File: src/rtl/mlp_pkg.sv
// Shared definitions for the MLP inference pipeline: class count, fp32
// helpers and the arg-max state encoding.
package mlp_pkg;

   localparam int NUM_CLASSES = 10;

   // Canonical quiet NaN, reported as the winner when an image has no numbers.
   localparam logic [31:0] FP32_QNAN = 32'h7FC0_0000;

   typedef enum logic [1:0] {
      IDLE  = 2'd0,
      ACCUM = 2'd1,
      DONE  = 2'd2
   } argmax_state_t;

   // NaN: all-ones exponent with a nonzero mantissa. Infinities are not NaN.
   function automatic logic fp32_is_nan(input logic [31:0] x);
      return (x[30:23] == 8'hFF) && (x[22:0] != 23'd0);
   endfunction

   // Maps an fp32 word onto an unsigned key whose ordering matches the
   // numeric ordering. Negatives are bit-inverted so larger magnitudes sort
   // lower; positives get the sign bit set so they sort above every negative.
   // -0 is folded onto +0 first so the two zeros compare equal.
   function automatic logic [31:0] fp32_order_key(input logic [31:0] x);
      logic [31:0] n;
      n = (x == 32'h8000_0000) ? 32'h0000_0000 : x;
      return n[31] ? ~n : (n ^ 32'h8000_0000);
   endfunction

endpackage

File: src/rtl/fp32_gt.sv
// Combinational strict greater-than on two fp32 words. NaN inputs are not
// filtered here; the caller decides what a NaN means for its datapath.
module fp32_gt (
   input  logic [31:0] a,
   input  logic [31:0] b,
   output logic        gt
);
   import mlp_pkg::*;

   logic [31:0] key_a;
   logic [31:0] key_b;

   // Order keys for both operands, compared as plain unsigned integers.
   always_comb begin
      key_a = fp32_order_key(a);
      key_b = fp32_order_key(b);
      gt    = key_a > key_b;
   end

endmodule

File: src/rtl/fp32_argmax.sv
// Streaming arg-max over one image worth of fp32 class scores. Keeps a
// registered best-so-far (value, index) pair and publishes it with a one-cycle
// done pulse after the last class has been accepted.
module fp32_argmax #(
   parameter int NUM_CLASSES = mlp_pkg::NUM_CLASSES,
   parameter int IDX_W       = 4
) (
   input  logic             clk,
   input  logic             reset_n,
   input  logic             start,
   input  logic             in_valid,
   input  logic [31:0]      in_data,
   output logic             in_ready,
   output logic             busy,
   output logic             done,
   output logic [IDX_W-1:0] index_pred,
   output logic [31:0]      max_value,
   output logic             nan_seen
);
   import mlp_pkg::*;

   localparam logic [IDX_W-1:0] LAST_IDX = IDX_W'(NUM_CLASSES - 1);

   argmax_state_t    state;
   logic [IDX_W-1:0] cnt;
   logic [31:0]      best_val;
   logic [IDX_W-1:0] best_idx;
   logic             best_valid;
   logic             nan_flag;

   logic             accept;
   logic             in_nan;
   logic             in_gt_best;
   logic             take;
   logic             last_accept;

   logic [IDX_W-1:0] cnt_d;
   logic [31:0]      best_val_d;
   logic [IDX_W-1:0] best_idx_d;
   logic             best_valid_d;
   logic             nan_flag_d;

   fp32_gt u_gt (
      .a  (in_data),
      .b  (best_val),
      .gt (in_gt_best)
   );

   // in_ready is only ever high in ACCUM, so this also gates by state.
   assign accept      = in_valid && in_ready;
   assign in_nan      = fp32_is_nan(in_data);
   // Strictly greater keeps the earlier index on ties; the first non-NaN
   // score always loads, which covers class 0 and images that open with NaNs.
   assign take        = accept && !in_nan && (!best_valid || in_gt_best);
   assign last_accept = accept && !start && (cnt == LAST_IDX);

   // Next best-so-far state: start clears it, an accepted score may replace it.
   // NOTE: every always_comb output gets a default first so no path leaves a
   // signal unassigned, which would otherwise infer a latch.
   always_comb begin
      cnt_d        = cnt;
      best_val_d   = best_val;
      best_idx_d   = best_idx;
      best_valid_d = best_valid;
      nan_flag_d   = nan_flag;
      if (start) begin
         cnt_d        = '0;
         best_val_d   = FP32_QNAN;
         best_idx_d   = '0;
         best_valid_d = 1'b0;
         nan_flag_d   = 1'b0;
      end else if (accept) begin
         if (cnt != LAST_IDX) cnt_d = cnt + IDX_W'(1);
         if (in_nan) nan_flag_d = 1'b1;
         if (take) begin
            best_val_d   = in_data;
            best_idx_d   = cnt;
            best_valid_d = 1'b1;
         end
      end
   end

   // Best-so-far and class counter registers.
   // NOTE: sequential state uses non-blocking assignments so every register
   // samples its inputs from the same pre-edge values.
   always_ff @(posedge clk or negedge reset_n) begin
      if (!reset_n) begin
         cnt        <= '0;
         best_val   <= FP32_QNAN;
         best_idx   <= '0;
         best_valid <= 1'b0;
         nan_flag   <= 1'b0;
      end else begin
         cnt        <= cnt_d;
         best_val   <= best_val_d;
         best_idx   <= best_idx_d;
         best_valid <= best_valid_d;
         nan_flag   <= nan_flag_d;
      end
   end

   // Control FSM with registered handshake, status and result outputs.
   always_ff @(posedge clk or negedge reset_n) begin
      if (!reset_n) begin
         state      <= IDLE;
         in_ready   <= 1'b0;
         busy       <= 1'b0;
         done       <= 1'b0;
         index_pred <= '0;
         max_value  <= '0;
         nan_seen   <= 1'b0;
      end else begin
         done <= 1'b0;
         case (state)
            IDLE: begin
               if (start) begin
                  state    <= ACCUM;
                  in_ready <= 1'b1;
                  busy     <= 1'b1;
               end
            end
            ACCUM: begin
               // A start here aborts the image; the counter and best pair are
               // cleared by the datapath and the published result is kept.
               if (last_accept) begin
                  state      <= DONE;
                  in_ready   <= 1'b0;
                  done       <= 1'b1;
                  index_pred <= best_idx_d;
                  max_value  <= best_val_d;
                  nan_seen   <= nan_flag_d;
               end
            end
            DONE: begin
               if (start) begin
                  state    <= ACCUM;
                  in_ready <= 1'b1;
               end else begin
                  state <= IDLE;
                  busy  <= 1'b0;
               end
            end
            default: begin
               state    <= IDLE;
               in_ready <= 1'b0;
               busy     <= 1'b0;
            end
         endcase
      end
   end

endmodule

File: config.mk
export PLATFORM = ihp-sg13g2
export DESIGN_NAME = fp32_argmax
export DESIGN_NICKNAME = d
export VERILOG_FILES = /design/src/rtl/mlp_pkg.sv /design/src/rtl/fp32_gt.sv /design/src/rtl/fp32_argmax.sv
export SDC_FILE = /design/constraint.sdc
export NUM_CORES = 1
export LEC_CHECK = 0
export BUFFER_PORTS_ARGS = -buffer_cell sg13g2_buf_2
export CAP_MARGIN = 5
export CORE_UTILIZATION = 42
export DETAILED_ROUTE_END_ITERATION = 16
export PLACE_DENSITY_LB_ADDON = 0.15
export SYNTH_ARGS = -nofsm -noshare
export SYNTH_HDL_FRONTEND = slang
export SYNTH_SLANG_ARGS = --single-unit
File: constraint.sdc
create_clock -name clk -period 2.06 [get_ports clk]
set_input_delay 0.103 -clock clk [delete_from_list [all_inputs] [get_ports clk]]
set_output_delay 0.103 -clock clk [all_outputs]
set_load 0.005 [all_outputs]
==> impl_summary.txt, run 1 <==
----------------------------------------------------
[Run status]
  Status ... finished with violations
  Violated checks ... fanout limit, setup timing

[Timing]
  Worst Hold Margin ... 0.0980 ns
  Worst Setup Slack, final ... -0.526 ns
  Unrepaired setup endpoints after global routing ... yes
  Min Tclk post-route ... 2.59 ns
  Worst max-slew margin expressed relative to the limit ... 86.6%
  Max-fanout violation count ... 1
  Final Slew Violations ... 0
  Ratio of final minimum period to clock period ... 126%
  # setup viols final ... 72
  Number of failing hold endpoints at the final stage ... 0
  Worst slew pin tran ... between 0.3 and 0.4 ns
  Maximum operating frequency ... 387 MHz
  Final worst clock skew ... 0.00559 ns

[Critical path]
  Kind of capture point of the worst setup path ... flop
  Critical path class ... reg -> reg
  Reg-to-reg slack, setup ... -0.53 ns
  Crit path launch ... best_val[8]$_DFF_PN0_
  Largest fanout on the critical path ... 6
  WP data required ... 2.23 ns
  Startpoint of the worst-slack reg-to-reg timing path ... best_val[8]$_DFF_PN0_
  Startpoint kind of the worst setup timing path ... flop
  Arrival time of data at the critical path endpoint ... approximately 2.8 ns

[Cells and area]
  Proportion of layout cells with a drive suffix above 1 ... 19.2%
  Total inserted antenna cells ... 0
  Layout overhead on the synthesized area ... 31.7%
  Final core utilization ... 57.2%
  Final net count ... 1108

[GRT]
  Metal2 usage in global routing ... 24.5%
  Remaining Overflow, GRT ... 0
  Global-route wire length before repair ... 45.0 mm
  Busiest grt layer ... Metal2
  Maximum number of pins on one net before global-route repair ... 17
  Global-route Metal3 utilization ... 15.8%
  Number of antenna violations at the first check in global routing ... 0
  Total Routing Usage GR ... ~9.9%
  Vias in the first global route ... 6778
  GR Util Metal4 ... 0%

[Power and ir drop]
  VDD IR max ... 11.6 mV
  Power Total ... 4.18 mW
  Static power due to leakage ... approximately 790 nW
  Power density of the placed cells ... 283 mW/mm²

[Clock network]
  Max H-tree Level ... 4
  Root Buffer Master ... buf_8
  Number of buffers added by the clock tree synthesis step ... 17
  Clock Pin Slew Worst Setup and Hold Paths ... 0.03 ns
  Number of sinks driven by the clock tree ... 84
  TritonCTS clock tree ... done
  Clock buffer depth ... 2
  Clock latency reported for the late side of the worst-skew pair ... about 0.30 ns

[Synthesis]
  Syn nets ... 808
  Gate count of the mapped netlist ... just under 800
  Part of the Yosys area used for sequential elements ... 36.7%
  Fraction of synthesized cell area taken by the top area cell type ... 36.7%
  Area of the mapped netlist ... around 0.011 mm²
  Most frequently used flop master after synthesis ... dfrbpq_1
  Top post-synthesis cells by area ... dfrbpq_1, a21oi_1, xnor2_1, o21ai_1, buf_8
  Post-Syn Area per Cell ... 14.5 µm²
  Synth warn ... 1
  Number of different library cells in the post-synthesis netlist ... 34
  Number of synthesized register bits ... 84
  Cell type with the largest total area after synthesis ... dfrbpq_1

[Die]
  Number of cell rows ... between 40 and 50
  Effective utilization at floorplan ... a little over two fifths
  Vertical die dimension ... 198 µm
  Tap Count ... 0
  I/O pins ... 76
  Die span in x ... 198 µm
  Core footprint ... 0.0258 mm²
  Area of the die ... 0.0394 mm²

[Placement]
  Count of port buffers added during placement ... 75
  DP Wirelength ... roughly 23 mm
  Final RePlAce weighted congestion ... 0.497

[Detailed routing]
  DRC errors left ... 0
  Average detailed-routed wire length per instance ... around 27 µm
  Via count of the routed design ... slightly below 7000
  Pre-Repair DR Iteration Count ... 4
  Final wirelength ... around 29 mm
  Via density per instance ... 6.27
  Detailed router's first-iteration violation count ... ~460
  Number of nets with antenna violations after detailed routing ... 0

[Min path]
  Hold/Removal Path Class ... in -> reg
  Startpoint of the worst hold path ... in_valid

[Job]
  Max cap viols ... 0

----------------------------------------------------
-- worst max-delay path, cell delays in order, from the launching register on --
cell and delay (ns):
dfrbpq_1 0.18, nor4_2 0.15, buf_2 0.10, nand4_1 0.13, buf_4 0.11, nor3_2 0.13, buf_2 0.14, buf_8 0.08
buf_1 0.08, nor3_1 0.04, or2_1 0.11, a21oi_1 0.08, nand3_1 0.08, or4_1 0.24, o21ai_1 0.14, buf_1 0.11
a21oi_2 0.09, buf_8 0.11, buf_8 0.08, o21ai_1 0.15, a21oi_1 0.10
-- final timing paths --
kind | depth (start not counted) | end
max in group asynchronous | 4 | max_value[23]$_DFFE_PN0P_
min | 5 | cnt[1]$_DFFE_PN0P_
min in group asynchronous | 2 | best_val[24]$_DFF_PN1_
max | 20 | best_val[12]$_DFF_PN0_
min reg2reg | 2 | index_pred[1]$_DFFE_PN0P_
max reg2reg | 20 | best_val[12]$_DFF_PN0_
-- cell usage after synthesis, types with 5 or more instances --
cell / instances
or2_1: 8
and4_1: 5
nand3_1: 16
nand3b_1: 13
dfrbpq_1: 84
xor2_1: 10
nand2b_1: 7
o21ai_1: 72
nor4_1: 17
and2_1: 11
buf_2: 16
a21oi_1: 100
a21o_1: 12
nor2_1: 34
nor3_1: 32
buf_1: 23
inv_1: 61
a22oi_1: 33
nand2_1: 43
a221oi_1: 19
buf_4: 20
and3_1: 26
nand4_1: 16
buf_8: 16
xnor2_1: 55
nor2b_1: 5
-- what timing repair did --
item | in CTS | in global routing
endpoints found under the setup margin | 72 | 72
setup buffers | 10 | 8
gates resized for setup | 39 | 28
pin swaps | 42 | 51
hold buffers | 1 | 0
hold endpoints to repair | 2 | 0
-- cells by family (layout without fill, tap and decap cells) --
family / count (synthesis) / count (layout) / share of synthesized area (%)
multiplexers: 4 / 4 / 0.647
XOR/XNOR: 65 / 65 / 8.41
AO/OA/AOI/OAI: 238 / 238 / 21.2
flip-flops: 84 / 84 / 36.7
AND/OR/NAND/NOR: 245 / 245 / 21.4
buffers and inverters: 136 / 446 / 11.7
-- sequential cells by signal (all words and copies together) (netlist names), 2 cells and up --
name,flops
index_pred,4
best_idx,4
cnt,4
max_value,32
best_val,32
state,2
-- where the power goes --
group	internal [mW]	switching, mW	total [mW]
Combinational	0.121	0.160	0.281
Clock	1.18	0.570	1.75
Sequential	2.14	0.00256	2.15
-- area by class of cell --
type	count	area (µm²)
fill	1444	11100
clock buffer	17	749
multi-input combinational	552	6000
clock inverter	12	65.3
inverter	61	332
timing repair buffer	356	3510
sequential	84	4120
-- layer usage --
layer	wire, µm	share of wire [%]	vias to the layer above
Metal1	-	-	3409
Metal2	14900	52	3176
Metal3	12800	44	199
Metal4	1030	3.6	2
Metal5	19	0.066	-
-- through the flow --
| step | setup slack, ns | cell area [µm²] | setup TNS [ns] | instances |
|---|---|---|---|---|
| after floorplan | -0.0749 | 11200 | -4.16 | 772 |
| after global placement | -0.584 | 13400 | -37.21 | 1036 |
| after detailed placement | -0.586 | 13400 | -38.14 | 1036 |
| after CTS | -0.495 | 14600 | -33.42 | 1075 |
| after global routing | -0.702 | 14800 | -47.43 | 1082 |
| final | -0.526 | 14800 | -34.96 | 1082 |
-- placed cells by master (no fill, tap or decap), types with 3 or more instances in the layout --
master	n
a21o_1	12
a21oi_1	83
a21oi_2	19
a221oi_1	19
a22oi_1	33
and2_1	11
and3_1	26
and4_1	5
buf_1	209
buf_16	22
buf_2	106
buf_4	7
buf_8	28
dfrbpq_1	83
inv_1	73
mux2_1	4
nand2_1	36
nand2_2	8
nand2b_1	7
nand3_1	16
nand3b_1	13
nand4_1	16
nor2_1	33
nor2b_1	5
nor3_1	27
nor3_2	6
nor4_1	12
nor4_2	9
o21ai_1	72
or2_1	8
or4_1	3
xnor2_1	55
xor2_1	10
Note: power is estimated with default switching activity, not from simulation.
==> run 2: changes to the inputs <==
- SETUP_SLACK_MARGIN: not set -> 0.05
==> impl_summary.txt, run 2 (synthesis gave the netlist of run 1 again) <==
----------------------------------------------------
[Run status]
  Status ... finished with violations
  Violated checks ... fanout limit, setup timing

[Placement]
  Final RePlAce weighted congestion ... 0.500
  Count of port buffers added during placement ... 75
  DP Wirelength ... 23.2 mm
  Worst setup slack after placement ... -0.635 ns

[Timing]
  Worst Setup Slack, final ... -0.545 ns
  Min Tclk post-route ... 2.60 ns
  Worst slew pin tran ... approximately 0.3 ns
  # setup viols final ... 72
  Ratio of final minimum period to clock period ... 126%
  Number of failing hold endpoints at the final stage ... 0
  Max-fanout violation count ... 1
  Final Slew Violations ... 0
  Maximum operating frequency ... 384 MHz
  Worst max-slew margin expressed relative to the limit ... 87.8%
  Unrepaired setup endpoints after global routing ... yes
  Final worst clock skew ... 0.0158 ns

[Clock network]
  Number of buffers added by the clock tree synthesis step ... 17
  TritonCTS clock tree ... done
  Root Buffer Master ... buf_8
  Max H-tree Level ... 4
  Clock Pin Slew Worst Setup and Hold Paths ... 0.03 ns
  CTS Hold Bufs ... 0
  Number of sinks driven by the clock tree ... 84
  Clock buffer depth ... 2
  Clock latency reported for the late side of the worst-skew pair ... approximately 0.31 ns

[Min path]
  Worst Hold Path EP ... best_idx[2]$_DFF_PN0_
  Startpoint of the worst hold path ... start
  Instance count along the most critical hold path ... 3
  Hold/Removal Path Class ... in -> reg

[Power and ir drop]
  VDD IR max ... 9.31 mV
  Power density of the placed cells ... 279 mW/mm²
  Static power due to leakage ... 788 nW
  Power Total ... about 4.2 mW

[Cells and area]
  Total inserted antenna cells ... 0
  Final net count ... 1100
  Layout overhead on the synthesized area ... 33.6%
  Most common cell after layout, fill and taps aside ... buf_1
  Top Registers ... best_val: 32 flops, max_value: 32 flops
  Proportion of layout cells with a drive suffix above 1 ... 22.6%
  Final core utilization ... 58.0%
  Most frequent cells in the layout ... buf_1, buf_2, dfrbpq_1

[Critical path]
  Largest fanout on the critical path ... 8
  Startpoint of the worst-slack reg-to-reg timing path ... best_val[15]$_DFF_PN0_
  Reg-to-reg slack, setup ... -0.54 ns
  Crit path launch ... best_val[15]$_DFF_PN0_
  WP data required ... 2.24 ns
  Startpoint kind of the worst setup timing path ... flop
  Worst reg-to-reg path cell count ... 20
  Endpoint of the worst register-to-register path ... max_value[20]$_DFFE_PN0P_
  Kind of capture point of the worst setup path ... flop
  Arrival time of data at the critical path endpoint ... around 2.8 ns
  Critical path class ... reg -> reg

[GRT]
  Number of antenna violations at the first check in global routing ... 0
  Maximum number of pins on one net before global-route repair ... 17
  Global-route wire length before repair ... 45.1 mm
  Vias in the first global route ... 6891
  Remaining Overflow, GRT ... 0
  Total Routing Usage GR ... 9.84%

[Detailed routing]
  Detailed router's first-iteration violation count ... 464
  Via count of the routed design ... 6796
  Final wirelength ... 29.5 mm
  DRC errors left ... 0
  WL Metal4 ... 1.39 mm
  Average detailed-routed wire length per instance ... 27.5 µm
  Via density per instance ... roughly 6.3
  Number of nets with antenna violations after detailed routing ... 0
  Pre-Repair DR Iteration Count ... 5
  Metal3 Wirelength ... 13.2 mm
  Total routed wire length on the Metal2 layer ... around 15 mm

[Job]
  Max cap viols ... 0

[Die]
  Area of the die ... 0.0394 mm²
  Effective utilization at floorplan ... 43.4%
  Vertical die dimension ... 198 µm
  Tap Count ... 0
  Die span in x ... 198 µm
  Number of cell rows ... 42
  I/O pins ... 76
  Core footprint ... about 0.026 mm²

----------------------------------------------------
run 2: cell count changes in the layout (fill, tap and decap cells not counted), sizes merged:
cell         delta
buf             -7
dlygate4sd3     -1
run 2: per-layer routing:
metal   GRT usage [%]  vias up  share of wire, %
Metal1              -     3389                 -
Metal2           23.9     3178                51
Metal5              0        -                 0
Metal4          0.135        0               4.7
Metal3           16.1      229                45
run 2: worst max path at each step:
stage                                end  slack (ns)  depth (start not counted)
6_report       max_value[20]$_DFFE_PN0P_       -0.54                         20
3_3_place_gp   max_value[25]$_DFFE_PN0P_       -0.62                         17
3_5_place_dp   max_value[15]$_DFFE_PN0P_       -0.63                         17
4_1_cts        max_value[27]$_DFFE_PN0P_       -0.49                         17
2_1_floorplan  max_value[30]$_DFFE_PN0P_       -0.07                         18
5_1_grt        max_value[20]$_DFFE_PN0P_       -0.67                         22
run 2: cell type report:
class	count	area, µm²
clock buffers	17	749
clock inverters	12	65.3
fillers	1402	10900
inverters	61	332
multi-input cells	552	6150
flip-flops and latches	84	4120
repair buffers	348	3570
run 2: metrics by stage:
stage,TNS (ns),hold slack (ns),area (µm²),cells
after floorplan,-4.16,0.200,11200,772
after global placement,-41.28,0.276,13200,1026
after detailed placement,-41.26,0.276,13200,1026
after CTS,-33.05,0.0202,14300,1064
after global routing,-45.13,0.000866,15000,1074
final,-34.40,0.0388,15000,1074
run 2: timing repair:
item                                    in CTS  in global routing
pin swaps                                   27                 59
endpoints found under the setup margin      72                 72
resized for setup                           41                 84
gates cloned                                 0                  0
setup buffers                                9                 12
run 2: power breakdown:
group	switching (mW)	total, mW	internal (mW)
clock	0.569	1.75	1.18
combinational	0.164	0.284	0.120
sequential	0.00279	2.15	2.14
run 2: worst max-delay path, stage by stage (launching register included):
cell      delay [ns]
dfrbpq_2        0.19
nor4_2          0.14
buf_2           0.11
nand4_1         0.11
buf_2           0.12
or3_1           0.18
buf_8           0.11
buf_2           0.09
buf_2           0.09
a21oi_2         0.08
nor3_1          0.07
a21oi_1         0.08
nand3_1         0.08
or4_1           0.24
o21ai_1         0.16
a21o_1          0.20
buf_8           0.12
buf_16          0.09
buf_1           0.08
a21oi_1         0.08
a22oi_1         0.08
==> run 3: changes to the inputs <==
==> constraint.sdc (replaced) <==
create_clock -name clk -period 2.06 [get_ports clk]
set_input_delay 0.412 -clock clk [delete_from_list [all_inputs] [get_ports clk]]
set_output_delay 0.412 -clock clk [all_outputs]
set_load 0.005 [all_outputs]
==> impl_summary.txt, run 3 (synthesis gave the netlist of run 1 again) <==
----------------------------------------------------
[Run status]
  Status ... finished with violations
  Violated checks ... fanout limit, setup timing

[Timing]
  Unrepaired setup endpoints after global routing ... yes
  Ratio of final minimum period to clock period ... 131%
  Maximum operating frequency ... 372 MHz
  # setup viols final ... 72
  Max-fanout violation count ... 1
  Final worst clock skew ... roughly 0.019 ns
  Worst slew pin tran ... roughly 0.24 ns
  Number of failing hold endpoints at the final stage ... 0
  Final Slew Violations ... 0
  Worst Setup Slack, final ... -0.629 ns
  Min Tclk post-route ... around 2.7 ns
  Worst max-slew margin expressed relative to the limit ... 90.3%

[Cells and area]
  Most common cell after layout, fill and taps aside ... buf_1
  Proportion of layout cells with a drive suffix above 1 ... between 20% and 30%
  Layout overhead on the synthesized area ... 34.2%
  Top Registers ... best_val: 32 flops, max_value: 32 flops
  Final core utilization ... 58.3%
  Filler-free cell count of the finished design ... approximately 1100
  Final net count ... 1115
  Most frequent cells in the layout ... buf_1, buf_2, dfrbpq_1
  Total inserted antenna cells ... 0

[Critical path]
  Worst path top cell family by delay ... simple AND/OR/NAND/NOR gates
  Delay of the slowest cell on the worst path ... 0.22 ns
  Largest fanout on the critical path ... 8
  Crit path buf inv count ... 7
  Arrival time of data at the critical path endpoint ... 2.87 ns
  Cells along the critical path ... nor4_2 > buf_2 > nand4_1 > buf_4 > or3_2 > buf_8 > a221oi_1 > o21ai_1 > a21oi_1 > nand4_1 > nor4_2 > buf_1 > nand3b_1 > nand2_2 > buf_8 > buf_16 > o21ai_1 > buf_1 > a22oi_1
  Kind of capture point of the worst setup path ... flop
  WP data required ... 2.24 ns
  Cell at the slowest stage of the critical path ... or3_2
  Startpoint kind of the worst setup timing path ... flop
  Reg-to-reg slack, setup ... -0.63 ns
  Critical path class ... reg -> reg

[Detailed routing]
  Detailed router's first-iteration violation count ... 488
  Number of nets with antenna violations after detailed routing ... 0
  Final wirelength ... 29.1 mm
  Via density per instance ... around 6.3
  DRC errors left ... 0
  Via count of the routed design ... 6812
  Pre-Repair DR Iteration Count ... 5
  Average detailed-routed wire length per instance ... 26.7 µm

[Power and ir drop]
  Power density of the placed cells ... around 280 mW/mm²
  VDD IR max ... 7.16 mV
  Power Total ... 4.17 mW
  Static power due to leakage ... approximately 770 nW

[GRT]
  Maximum number of pins on one net before global-route repair ... 17
  Number of antenna violations at the first check in global routing ... 0
  Remaining Overflow, GRT ... 0
  Global-route wire length before repair ... 45.4 mm
  Vias in the first global route ... roughly 7000
  Total Routing Usage GR ... roughly a tenth

[Placement]
  Total instance count after detailed placement ... 1025
  Count of port buffers added during placement ... 75
  DP Wirelength ... 23.3 mm
  Final RePlAce weighted congestion ... 0.527

[Die]
  I/O pins ... 76
  Die span in x ... 198 µm
  Vertical die dimension ... just under 200 µm
  Effective utilization at floorplan ... between 40 and 50%
  Core footprint ... 0.0258 mm²
  Area of the die ... 0.0394 mm²
  Number of cell rows ... 42
  Tap Count ... 0

[Clock network]
  Max H-tree Level ... 4
  Number of buffers added by the clock tree synthesis step ... 17
  Number of sinks driven by the clock tree ... 84
  Root Buffer Master ... buf_8
  Clock latency reported for the late side of the worst-skew pair ... 0.31 ns
  CTS Hold Bufs ... 0
  Clock Pin Slew Worst Setup and Hold Paths ... 0.03 ns
  TritonCTS clock tree ... done
  Clock buffer depth ... 2

[Job]
  Max cap viols ... 0

[Min path]
  Hold/Removal Path Class ... reg -> reg

----------------------------------------------------
-- run 3: worst register-to-register path, stage delays in order (launching register included) --
cell	delay, ns
dfrbpq_2	0.19
nor4_2	0.17
buf_2	0.12
nand4_1	0.13
buf_4	0.12
or3_2	0.22
buf_8	0.11
a221oi_1	0.13
o21ai_1	0.11
a21oi_1	0.11
nand4_1	0.22
nor4_2	0.17
buf_1	0.11
nand3b_1	0.12
nand2_2	0.11
buf_8	0.12
buf_16	0.08
o21ai_1	0.08
buf_1	0.09
a22oi_1	0.07
-- run 3: per-stage QoR --
stage          setup WS, ns  hold WS, ns  setup TNS [ns]  instance area [µm²]
6_report             -0.629        0.280          -41.03                15000
5_1_grt              -0.787        0.291          -52.73                15000
4_1_cts              -0.558        0.285          -37.41                14700
3_5_place_dp         -0.990        0.277          -61.63                13200
3_3_place_gp         -0.852        0.274          -57.01                13200
2_1_floorplan        -0.296        0.270          -20.10                11400
-- run 3: path summary, 6_finish.rpt --
path	startpoint	depth (start not counted)	endpoint
setup / recovery	best_val[8]$_DFF_PN0_	19	max_value[18]$_DFFE_PN0P_
hold / removal	index_pred[1]$_DFFE_PN0P_	2	index_pred[1]$_DFFE_PN0P_
setup reg to reg	best_val[8]$_DFF_PN0_	19	max_value[18]$_DFFE_PN0P_
hold reg to reg	index_pred[1]$_DFFE_PN0P_	2	index_pred[1]$_DFFE_PN0P_
max in group asynchronous	reset_n	3	best_val[6]$_DFF_PN0_
min in group asynchronous	reset_n	1	busy$_DFFE_PN0P_
-- run 3: layer usage --
| layer | vias to the layer above | routed length (µm) | track usage [%] |
|---|---|---|---|
| Metal2 | 3169 | 15000 | 24.4 |
| Metal5 | - | 8 | 0 |
| Metal3 | 221 | 12800 | 15.8 |
| Metal4 | 2 | 1290 | 0.416 |
| Metal1 | 3420 | - | - |
-- run 3: repair_timing --
action,CTS,global route
pin swaps,72,53
setup endpoints to repair,72,72
resized for setup,68,29
setup buffers,20,18
-- run 3: where the power goes --
part           switching (mW)  internal, mW  total [mW]
clock                   0.564          1.18        1.75
combinational           0.162         0.120       0.283
sequential            0.00268          2.14        2.15
-- run 3: area by class of cell --
class	count	area, µm²
flip-flops and latches	84	4120
fillers	1448	10800
repair buffers	363	3700
inverters	61	332
clock inverters	12	65.3
multi-input cells	552	6080
clock buffers	17	749
